`src/rtl/pipelined_barrel_shifter_pkg.sv`:
```
// -----------------------------------------------------------------------------
// shifter_pkg
// Shared types, defaults and elaboration-time helpers for the pipelined
// barrel shifter.
//   shift_op_e       : operation encoding (00 SLL, 01 SRL, 10 SRA, 11 ROL)
//   DEFAULT_*        : default data width and register-slot count
//   stage_slot()     : register slot that evaluates a given mux stage
//   slot_last_stage(): last mux stage evaluated inside a given slot
// -----------------------------------------------------------------------------
package shifter_pkg;

    typedef enum logic [1:0] {
        OP_SLL = 2'b00,
        OP_SRL = 2'b01,
        OP_SRA = 2'b10,
        OP_ROL = 2'b11
    } shift_op_e;

    localparam int DEFAULT_WIDTH      = 32;
    localparam int DEFAULT_PIPE_DEPTH = 2;

    // Mux stage k lands in slot floor(k*depth/nstages); with depth <= nstages
    // every slot receives at least one stage.
    function automatic int stage_slot(input int k, input int depth, input int nstages);
        return (k * depth) / nstages;
    endfunction

    function automatic int slot_last_stage(input int slot, input int depth, input int nstages);
        int last;
        last = 0;
        for (int k = 0; k < nstages; k++) begin
            if (stage_slot(k, depth, nstages) == slot) begin
                last = k;
            end
        end
        return last;
    endfunction

endpackage

```
`src/rtl/pipelined_barrel_shifter_shift_stage.sv`:
```
// -----------------------------------------------------------------------------
// shift_stage
// One combinational mux level of the log2 barrel shifter: shifts/rotates by
// 2**STAGE when shift_en is set, otherwise passes the operand through.
// Optional carry (macro BARREL_SHIFT_CARRY_EN): the carry of the last active
// stage in the chain is the last bit shifted out of the whole operation, so
// an inactive stage forwards carry_in unchanged.
// Ports:
//   in_data   [WIDTH]  operand entering this level
//   shift_en           shift-amount bit for this level
//   op                 operation (shift_op_e)
//   carry_in/carry_out carry chain (only with BARREL_SHIFT_CARRY_EN)
//   out_data  [WIDTH]  result of this level
// -----------------------------------------------------------------------------
module shift_stage
    import shifter_pkg::*;
#(
    parameter int WIDTH = 32,
    parameter int STAGE = 0
) (
    input  logic [WIDTH-1:0] in_data,
    input  logic             shift_en,
    input  shift_op_e        op,
`ifdef BARREL_SHIFT_CARRY_EN
    input  logic             carry_in,
    output logic             carry_out,
`endif
    output logic [WIDTH-1:0] out_data
);

    localparam int N = 1 << STAGE;

    logic [WIDTH-1:0] shifted;

    always_comb begin
        shifted = in_data;
        case (op)
            OP_SLL:  shifted = in_data << N;
            OP_SRL:  shifted = in_data >> N;
            // Arithmetic shift keeps the MSB, so the original sign bit is
            // carried stage to stage without a separate flag.
            OP_SRA:  shifted = $signed(in_data) >>> N;
            OP_ROL:  shifted = (in_data << N) | (in_data >> (WIDTH - N));
            default: shifted = in_data;
        endcase
    end

    assign out_data = shift_en ? shifted : in_data;

`ifdef BARREL_SHIFT_CARRY_EN
    logic pick;

    // SLL/ROL lose in_data[WIDTH-N] (for ROL it becomes result[0]);
    // SRL/SRA lose in_data[N-1].
    always_comb begin
        pick = 1'b0;
        case (op)
            OP_SLL:  pick = in_data[WIDTH-N];
            OP_SRL:  pick = in_data[N-1];
            OP_SRA:  pick = in_data[N-1];
            OP_ROL:  pick = in_data[WIDTH-N];
            default: pick = 1'b0;
        endcase
    end

    assign carry_out = shift_en ? pick : carry_in;
`endif

endmodule

```
`src/rtl/pipelined_barrel_shifter.sv`:
```
// -----------------------------------------------------------------------------
// pipelined_barrel_shifter
// Elastic, valid/ready pipelined log2 barrel shifter (SLL, SRL, SRA, ROL).
// SHAMT_W mux stages are spread over PIPE_DEPTH register slots; latency is
// PIPE_DEPTH cycles, throughput one result per cycle.
// Optional feature macro: BARREL_SHIFT_CARRY_EN (pipelined last-bit-out carry;
// without it out_carry is tied low and no carry flops exist).
// Ports:
//   clk, rst_n            clock, synchronous active-low reset
//   in_valid/in_ready     input handshake
//   in_data, in_shamt,    operand, shift amount, op (00 SLL 01 SRL 10 SRA 11 ROL)
//   in_op
//   out_valid/out_ready   output handshake
//   out_data, out_carry   result and carry
// -----------------------------------------------------------------------------
module pipelined_barrel_shifter
    import shifter_pkg::*;
#(
    parameter int WIDTH      = DEFAULT_WIDTH,
    parameter int SHAMT_W    = $clog2(WIDTH),
    parameter int PIPE_DEPTH = DEFAULT_PIPE_DEPTH
) (
    input  logic               clk,
    input  logic               rst_n,
    input  logic               in_valid,
    output logic               in_ready,
    input  logic [WIDTH-1:0]   in_data,
    input  logic [SHAMT_W-1:0] in_shamt,
    input  logic [1:0]         in_op,
    output logic               out_valid,
    input  logic               out_ready,
    output logic [WIDTH-1:0]   out_data,
    output logic               out_carry
);

    // Slot registers
    logic [WIDTH-1:0]      slot_data_reg  [PIPE_DEPTH];
    logic [SHAMT_W-1:0]    slot_shamt_reg [PIPE_DEPTH];
    shift_op_e             slot_op_reg    [PIPE_DEPTH];
    logic                  slot_valid_reg [PIPE_DEPTH];

    // What each slot would capture this cycle
    logic                  slot_up_valid  [PIPE_DEPTH];
    logic [SHAMT_W-1:0]    slot_up_shamt  [PIPE_DEPTH];
    shift_op_e             slot_up_op     [PIPE_DEPTH];
    logic [WIDTH-1:0]      slot_next_data [PIPE_DEPTH];
    logic [PIPE_DEPTH-1:0] slot_ready;

`ifdef BARREL_SHIFT_CARRY_EN
    logic                  slot_carry_reg  [PIPE_DEPTH];
    logic                  slot_next_carry [PIPE_DEPTH];
`endif

    // A slot can load when it is empty or when every slot downstream of it
    // moves too; that is any empty slot at or after it, or out_ready.
    // Written flat (no recursion) so the ready path has no comb self-loop.
    always_comb begin
        slot_ready = '0;
        for (int s = 0; s < PIPE_DEPTH; s++) begin
            slot_ready[s] = out_ready;
            for (int j = s; j < PIPE_DEPTH; j++) begin
                if (!slot_valid_reg[j]) begin
                    slot_ready[s] = 1'b1;
                end
            end
        end
    end

    assign in_ready = slot_ready[0];

    // Mux stages
    genvar gi;
    for (gi = 0; gi < SHAMT_W; gi++) begin : g_stage
        localparam int SL   = stage_slot(gi, PIPE_DEPTH, SHAMT_W);
        localparam bit HEAD = (gi == 0) || (stage_slot(gi - 1, PIPE_DEPTH, SHAMT_W) != SL);

        logic [WIDTH-1:0] d_in;
        logic [WIDTH-1:0] d_out;

        if (HEAD && SL == 0) begin : g_src_in
            assign d_in = in_data;
        end else if (HEAD) begin : g_src_slot
            assign d_in = slot_data_reg[SL-1];
        end else begin : g_src_chain
            assign d_in = g_stage[gi-1].d_out;
        end

`ifdef BARREL_SHIFT_CARRY_EN
        logic c_in;
        logic c_out;

        if (HEAD && SL == 0) begin : g_cin_zero
            assign c_in = 1'b0;
        end else if (HEAD) begin : g_cin_slot
            assign c_in = slot_carry_reg[SL-1];
        end else begin : g_cin_chain
            assign c_in = g_stage[gi-1].c_out;
        end
`endif

        shift_stage #(
            .WIDTH (WIDTH),
            .STAGE (gi)
        ) u_stage (
            .in_data   (d_in),
            .shift_en  (slot_up_shamt[SL][gi]),
            .op        (slot_up_op[SL]),
`ifdef BARREL_SHIFT_CARRY_EN
            .carry_in  (c_in),
            .carry_out (c_out),
`endif
            .out_data  (d_out)
        );
    end

    // Slot inputs
    for (gi = 0; gi < PIPE_DEPTH; gi++) begin : g_slot
        localparam int LAST = slot_last_stage(gi, PIPE_DEPTH, SHAMT_W);

        if (gi == 0) begin : g_first
            assign slot_up_valid[gi] = in_valid;
            assign slot_up_shamt[gi] = in_shamt;
            assign slot_up_op[gi]    = shift_op_e'(in_op);
        end else begin : g_next
            assign slot_up_valid[gi] = slot_valid_reg[gi-1];
            assign slot_up_shamt[gi] = slot_shamt_reg[gi-1];
            assign slot_up_op[gi]    = slot_op_reg[gi-1];
        end

        assign slot_next_data[gi] = g_stage[LAST].d_out;
`ifdef BARREL_SHIFT_CARRY_EN
        assign slot_next_carry[gi] = g_stage[LAST].c_out;
`endif
    end

    // Payload only loads with a valid beat so a stalled or drained output
    // keeps its last value.
    always_ff @(posedge clk) begin
        if (!rst_n) begin
            for (int s = 0; s < PIPE_DEPTH; s++) begin
                slot_valid_reg[s] <= 1'b0;
                slot_data_reg[s]  <= '0;
                slot_shamt_reg[s] <= '0;
                slot_op_reg[s]    <= OP_SLL;
            end
        end else begin
            for (int s = 0; s < PIPE_DEPTH; s++) begin
                if (slot_ready[s]) begin
                    slot_valid_reg[s] <= slot_up_valid[s];
                    if (slot_up_valid[s]) begin
                        slot_data_reg[s]  <= slot_next_data[s];
                        slot_shamt_reg[s] <= slot_up_shamt[s];
                        slot_op_reg[s]    <= slot_up_op[s];
                    end
                end
            end
        end
    end

`ifdef BARREL_SHIFT_CARRY_EN
    always_ff @(posedge clk) begin
        if (!rst_n) begin
            for (int s = 0; s < PIPE_DEPTH; s++) begin
                slot_carry_reg[s] <= 1'b0;
            end
        end else begin
            for (int s = 0; s < PIPE_DEPTH; s++) begin
                if (slot_ready[s] && slot_up_valid[s]) begin
                    slot_carry_reg[s] <= slot_next_carry[s];
                end
            end
        end
    end

    assign out_carry = slot_carry_reg[PIPE_DEPTH-1];
`else
    assign out_carry = 1'b0;
`endif

    assign out_valid = slot_valid_reg[PIPE_DEPTH-1];
    assign out_data  = slot_data_reg[PIPE_DEPTH-1];

endmodule

```
`config.mk`:
```
export PLATFORM = ihp-sg13g2
export DESIGN_NAME = pipelined_barrel_shifter
export DESIGN_NICKNAME = d
export VERILOG_FILES = /design/src/rtl/pipelined_barrel_shifter_pkg.sv /design/src/rtl/pipelined_barrel_shifter_shift_stage.sv /design/src/rtl/pipelined_barrel_shifter.sv
export SDC_FILE = /design/constraint.sdc
export NUM_CORES = 1
export LEC_CHECK = 0
export ABC_CLOCK_PERIOD_IN_PS = 2000
export BUFFER_PORTS_ARGS = -buffer_cell sg13g2_buf_4
export CAP_MARGIN = 20
export CORE_MARGIN = 17
export CORE_UTILIZATION = 40
export DETAILED_ROUTE_END_ITERATION = 6
export PLACE_DENSITY_LB_ADDON = 0.08
export SYNTH_ARGS = -nofsm -noshare
export SYNTH_HDL_FRONTEND = slang
export SYNTH_SLANG_ARGS = --single-unit
```
`constraint.sdc`:
```
create_clock -name clk -period 2 [get_ports clk]
set_input_delay 0.3 -clock clk [delete_from_list [all_inputs] [get_ports clk]]
set_output_delay 0.3 -clock clk [all_outputs]
set_load 0.02 [all_outputs]
```
==> run summary, run 1 <==
Synth Flop Type -> dfrbpq_1
status -> finished with violations
HPWL Detailed -> 32300 um
TritonCTS buffer count -> 17
fill cell count -> 2045
Yosys cell types -> 36
r2r setup slk -> 0.50 ns
Area contributors post-synth -> dfrbpq_1 (26%), mux2_1 (12%), o21ai_1 (7.8%)
Post-CTS Resized -> 0
VDD IR max -> 8.86 mV
non-filler cells, final -> 1237
DR iter-0 viols -> 675
Setup CP Type -> reg2reg
top cells by count, synth -> o21ai_1 (115), a21oi_1 (100), nand2_1 (94)
Slew headroom -> 82.3%
Hold Slack -> 0.177 ns
H-tree Lvls -> 4
Worst Hold Depth -> 3
final worst path period share -> 75.1%
die height -> 217 um
Pre-antenna DRT Iters -> 4
P&R area growth vs syn -> 19.2%
vias in the first global route -> 8198
top-area cell type share of the netlist area -> 25.6%
worst r2r src -> slot_op_reg[0][1]$_SDFFCE_PN0P_
Post-CTS Setup Bufs -> 0
Final setup violation count -> 0
max reg flops -> 64
Worst Setup End Kind -> register
tap cells -> 0
Worst Hold End -> slot_valid_reg[0][0]$_SDFFCE_PN0P_
die area -> 47100 um2
max_cap viols -> 0
hold_sp -> in_valid
post-cts hold buffer count -> 0
Max Freq -> 666 MHz
vias per inst -> 6.75
largest net degree at the start of global routing -> 17
Layout Nets -> 1272
share of cells above drive strength 1 -> 10.3%
first-pass GRT wire length -> 58800 um
Seq cells post-synth -> 70
unrepaired setup endpoints after global routing -> false
Least-Margin Pin Slew -> 0.443 ns
max-fanout violation count -> 1
Syn Std Cell Area -> 13400 um2
startpoint types -> register
num ports -> 78
Clock Tree Buf Depth -> 2
GRT Total Usage -> 11.0%
Cells after Synth -> 1032
num rows -> 47
routed length per instance -> 31.7 um
worst skew pair latency -> 0.30 ns
class of the worst hold path -> in2reg
r2r endpoint -> slot_data_reg[0][41]$_SDFFCE_PN0P_
crit path max fanout -> 8
Syn. warnings -> 1
post-synthesis sequential area ratio -> 25.6%
CTS root buf -> buf_8
via count -> 8352
Period minus WS final -> 1.50 ns
main combinational cell family by area after synthesis -> simple AND/OR/NAND/NOR gates
Final Hold Viols -> 0
Routed WL -> 39200 um
die width -> 217 um
# DRC -> 0
area share of and/or/nand/nor cells after synthesis -> 26.7%
Final TNS setup -> 0 ns
remaining antenna violation count -> 0
Overflow after GRT -> 0
PD cells -> 309 nW/um2
Clock Skew -> 0.00749 ns
CTS sink count -> 70
Critical Path AT -> 1.67 ns
PortBufs -> 76
failing checks -> max-fanout violations
WP data required -> 2.17 ns
initial antenna violation count -> 0
fin. max-slew vios -> 0
R2R cell count -> 5
Core Box Area -> 32400 um2
Diodes inserted -> 0
xor and xnor area share after synthesis -> 0.434%
Pleak -> 1.10 uW
dominant cell type by area after synthesis -> dfrbpq_1
initial core utilization -> 41.3%
Compound-Gate Fraction of Synth Area -> 22.0%
post-synthesis mux area share -> 15.9%
Clock transition at path regs -> 0.03 ns
RePlAce Congestion -> 0.549
CTS tree -> built
Avg Inst Size Synth -> 13.0 um2
top-count cell post-synth -> o21ai_1
placed cells -> 1210
[how the worst max path moves through the flow]
stage,start,end,cells past startpoint
2_1_floorplan,in_op[0],slot_data_reg[0][25]$_SDFFCE_PN0P_,7
3_3_place_gp,in_shamt[2],slot_data_reg[0][15]$_SDFFCE_PN0P_,6
3_5_place_dp,in_shamt[2],slot_data_reg[0][15]$_SDFFCE_PN0P_,6
4_1_cts,slot_op_reg[0][1]$_SDFFCE_PN0P_,slot_data_reg[0][41]$_SDFFCE_PN0P_,5
5_1_grt,slot_valid_reg[0][0]$_SDFFCE_PN0P_,slot_data_reg[0][21]$_SDFFCE_PN0P_,6
6_report,slot_op_reg[0][1]$_SDFFCE_PN0P_,slot_data_reg[0][41]$_SDFFCE_PN0P_,5
[through the flow]
stage	util, %	setup WS (ns)	instance area (um2)	total power [uW]
5_1_grt	49.3	0.370	16000	5130
3_5_place_dp	46.8	0.342	15200	3210
3_3_place_gp	46.8	0.313	15200	3210
6_report	49.3	0.499	16000	4940
2_1_floorplan	-	0.710	13900	2840
4_1_cts	49.3	0.510	16000	4940
[critical path, cell delays in order, from the launching register on]
cell,delay (ns)
dfrbpq_1,0.30
xnor2_1,0.42
buf_1,0.26
mux2_1,0.20
a21oi_1,0.12
o21ai_1,0.08
[cell type report]
cell class / instances / area (um2) / area share (%)
clock buffer: 17 / 749 / 4.69
clock inverter: 10 / 54.4 / 0.341
inverter: 23 / 127 / 0.795
multi-input combinational: 814 / 8720 / 54.6
sequential: 70 / 3430 / 21.5
tie: 71 / 515 / 3.23
timing repair buffer: 232 / 2380 / 14.9
[power by group]
group	total, uW	switching, uW	internal [uW]
Combinational	1110	628	480
Clock	1730	515	1210
Sequential	2110	86.0	2020
Total	4940	1230	3710
[routing by layer]
metal   global-route usage [%]  vias to the layer above  wire length (um)  part of all wire [%]
Metal1                       -                     4074                 -                     -
Metal3                    17.2                      344             17500                    45
Metal5                       0                        -                43                  0.11
Metal4                   0.373                        4              2360                   6.0
Metal2                    27.5                     3930             19300                    49
[logic make-up after synthesis]
| logic type | Yosys count |
|---|---|
| other | 2 |
| AOI/OAI and AO/OA | 296 |
| muxes | 101 |
| buffers and inverters | 146 |
| xor gates and xnor gates | 4 |
| and+or+nand+nor | 413 |
| DFF | 70 |
[layout by cell type (no fill, tap or decap), types with 4 or more instances in the layout]
master    netlist  final
or3_1           4      4
and3_1         15     15
buf_16          0     16
nand2b_1       29     29
o21ai_1       115    115
mux4_1         15     15
buf_8           4      7
a221oi_1       27     27
buf_4           9     76
nand4_1        13     13
and2_1         28     28
nand2_1        94     94
buf_1          65    127
or2_1           9      9
nor4_1         13     13
dfrbpq_1       70     70
nor2_1         89     89
nand3b_1        7      7
nand3_1        38     38
mux2_1         86     86
nor3_1         39     39
nor2b_1        30     30
inv_1          22     32
a21o_1         10     10
tiehi           1     70
a21oi_1       100    100
buf_2          45     23
a22oi_1        43     43
(Power assumes the default switching activity.)
==> run 2, diff against run 1 <==
ABC_CLOCK_PERIOD_IN_PS = 1450   (was 2000)
clock period = 1.45 ns   (was 2 ns; I/O delays follow)
==> run summary, run 2 (same netlist as run 1, synthesis figures left out) <==
power share of the combinational group -> 23.6% (+1.2 points)
CTS root buf -> buf_8
initial core utilization -> 41.3% (unchanged)
final instance area -> 16700 um2 (+4.4%)
status -> finished with violations
Metal4 wire len -> 2450 um (+4.0%)
area of the multi-input gates -> 8720 um2 (about the same)
GRT Total Usage -> 11.4% (+0.40 points)
num rows -> 47 (unchanged)
Clock Tree Buf Depth -> 2 (unchanged)
Most common cell on crit path -> o21ai_1
vias in the first global route -> 8662 (+5.7%)
startpoint types -> register
Layout Nets -> 1324 (+4.1%)
unrepaired setup endpoints after global routing -> false
CP max-delay cell -> dfrbpq_1
PD cells -> 417 nW/um2 (+35%)
Post-CTS Setup Bufs -> 0 (unchanged)
Clock Skew -> 0.0112 ns (+0.00367 ns)
Worst Setup End Kind -> register
via count -> 8612 (+3.1%)
max-fanout violation count -> 1 (unchanged)
Pleak -> 1.06 uW (-3.2%)
die width -> 217 um (unchanged)
worst r2r src -> slot_op_reg[0][1]$_SDFFCE_PN0P_
class of the worst hold path -> in2reg
Diodes inserted -> 0 (unchanged)
r2r setup slk -> 0.11 ns (-0.39 ns)
max_cap viols -> 0 (unchanged)
die height -> 217 um (unchanged)
vias per inst -> 6.68 (-1.0%)
die area -> 47100 um2 (unchanged)
Metal2 wire length -> 19900 um (+3.0%)
CTS tree -> built
P_int -> 5200 uW (+40%)
Least-Margin Pin Slew -> 0.334 ns (-0.109 ns)
Clk network pwr share -> 34.6% (-0.3 points)
Final Hold Viols -> 0 (unchanged)
Routed WL -> 40500 um (+3.4%)
TritonCTS buffer count -> 17 (unchanged)
WP data required -> 1.60 ns (-0.57 ns)
sequential cell area -> 3430 um2 (unchanged)
Overflow after GRT -> 0 (unchanged)
CTS sink count -> 70 (unchanged)
Slew headroom -> 86.7% (+4.3 points)
max reg flops -> 64 (unchanged)
Final TNS setup -> 0 ns (unchanged)
DR iter-0 viols -> 635 (-5.9%)
largest net degree at the start of global routing -> 17 (unchanged)
initial antenna violation count -> 0 (unchanged)
critical-path cell list -> buf_2, buf_1, nand2b_1, o21ai_1, buf_1, o21ai_1, o21ai_1
P&R area growth vs syn -> 24.4%
hold_sp -> in_valid
PortBufs -> 76 (unchanged)
HPWL Detailed -> 33400 um (+3.2%)
Metal3 routed WL -> 18100 um (+3.6%)
Setup CP Type -> reg2reg
Switching Fraction -> 25.1% (+0.24 points)
routed length per instance -> 31.4 um (-0.73%)
Critical Path AT -> 1.49 ns (-0.18 ns)
Reg power frac -> 41.9% (-0.7 points)
most frequent cells in the layout -> buf_1 (149), o21ai_1 (115), a21oi_1 (100), nand2_1 (93), nor2_1 (89)
r2r endpoint -> slot_data_reg[0][58]$_SDFFCE_PN0P_
crit path max fanout -> 8 (unchanged)
H-tree Lvls -> 4 (unchanged)
final worst path period share -> 92.4% (+17 points)
Period minus WS final -> 1.34 ns (-0.161 ns)
worst skew pair latency -> 0.30 ns (about the same)
commonest non-fill, non-tap cell in the layout -> buf_1
Pre-antenna DRT Iters -> 5 (+1)
Final setup violation count -> 0 (unchanged)
Cell Area, Placed -> 15900 um2 (+4.6%)
R2R cell count -> 7 (+2)
tap cells -> 0 (unchanged)
Worst Hold Depth -> 3 (unchanged)
share of cells above drive strength 1 -> 12.3% (+2.0 points)
failing checks -> max-fanout violations
Worst Hold End -> slot_valid_reg[0][0]$_SDFFCE_PN0P_
Core Box Area -> 32400 um2 (unchanged)
Sw Pwr -> 1740 uW (+42%)
fin. max-slew vios -> 0 (unchanged)
Clock transition at path regs -> 0.03 ns (about the same)
Max Freq -> 746 MHz (+12%)
RePlAce Congestion -> 0.587 (+6.9%)
first-pass GRT wire length -> 61200 um (+4.2%)
# DRC -> 0 (unchanged)
CP peak stage delay -> 0.23 ns (-0.19 ns)
VDD IR max -> 22.4 mV (+150%)
num ports -> 78 (unchanged)
fill cell count -> 2028 (-0.83%)
remaining antenna violation count -> 0 (unchanged)
[run 2: cell types whose count changed in the layout (fill, tap and decap cells not counted), sizes merged]
cell and change:
buf +52
[run 2: power by group through the flow]
| stage | registers (uW) | clock network (uW) | logic [uW] |
|---|---|---|---|
| after floorplan | 2880 | 0 | 1040 |
| after global placement | 2930 | 0 | 1600 |
| after detailed placement | 2930 | 0 | 1600 |
| after CTS | 2910 | 2430 | 1610 |
| after global routing | 2920 | 2530 | 1770 |
| final | 2910 | 2400 | 1640 |
[run 2: routing by layer]
metal | track usage [%] | vias up | part of all wire [%]
Metal1 | - | 4189 | -
Metal2 | 28.7 | 4027 | 49
Metal4 | 0.233 | 14 | 6.0
Metal5 | 0 | - | 0.20
Metal3 | 17.8 | 382 | 45
[run 2: critical path, delay by kind of cell, from the launching register on]
| kind | cells | cell delay, ns |
|---|---|---|
| compound gates | 3 | 0.39 |
| simple gates | 1 | 0.09 |
| flops | 1 | 0.23 |
| buf+inv | 3 | 0.49 |
[run 2: worst max path at each step]
stage | endpoint | cells past startpoint | from | slack, ns
global route | slot_data_reg[0][58]$_SDFFCE_PN0P_ | 7 | slot_op_reg[0][1]$_SDFFCE_PN0P_ | 0.01
finish | slot_data_reg[0][58]$_SDFFCE_PN0P_ | 7 | slot_op_reg[0][1]$_SDFFCE_PN0P_ | 0.11
global placement | slot_data_reg[0][0]$_SDFFCE_PN0P_ | 8 | in_op[0] | -0.02
detailed placement | slot_data_reg[0][0]$_SDFFCE_PN0P_ | 8 | in_op[0] | -0.02
floorplan | slot_data_reg[0][25]$_SDFFCE_PN0P_ | 7 | in_op[0] | 0.24
CTS | slot_data_reg[0][58]$_SDFFCE_PN0P_ | 7 | slot_op_reg[0][1]$_SDFFCE_PN0P_ | 0.12
[run 2: timing repair]
action                                  4_1_cts  5_1_grt
resized for setup                             0        1
hold buffers                                  0        0
endpoints found under the setup margin        0        1
[run 2: layout make-up]
class	instances	share of cell area, %
Inverter	23	0.762
Multi-Input combinational cell	814	52.3
Timing Repair Buffer	284	18.4
Tie cell	71	3.09
Clock buffer	17	4.50
Clock inverter	10	0.327
Sequential cell	70	20.6
[run 2: through the flow]
stage	utilization (%)	hold slack (ns)	total power, uW	setup WS, ns	instances
floorplan	-	0.281	3920	0.243	1101
global placement	48.9	0.277	4530	-0.0241	1262
detailed placement	48.9	0.279	4530	-0.0218	1262
CTS	51.4	0.0539	6950	0.120	1289
global route	51.4	0.0422	7210	0.0116	1289
finish	51.4	0.0845	6940	0.110	1289
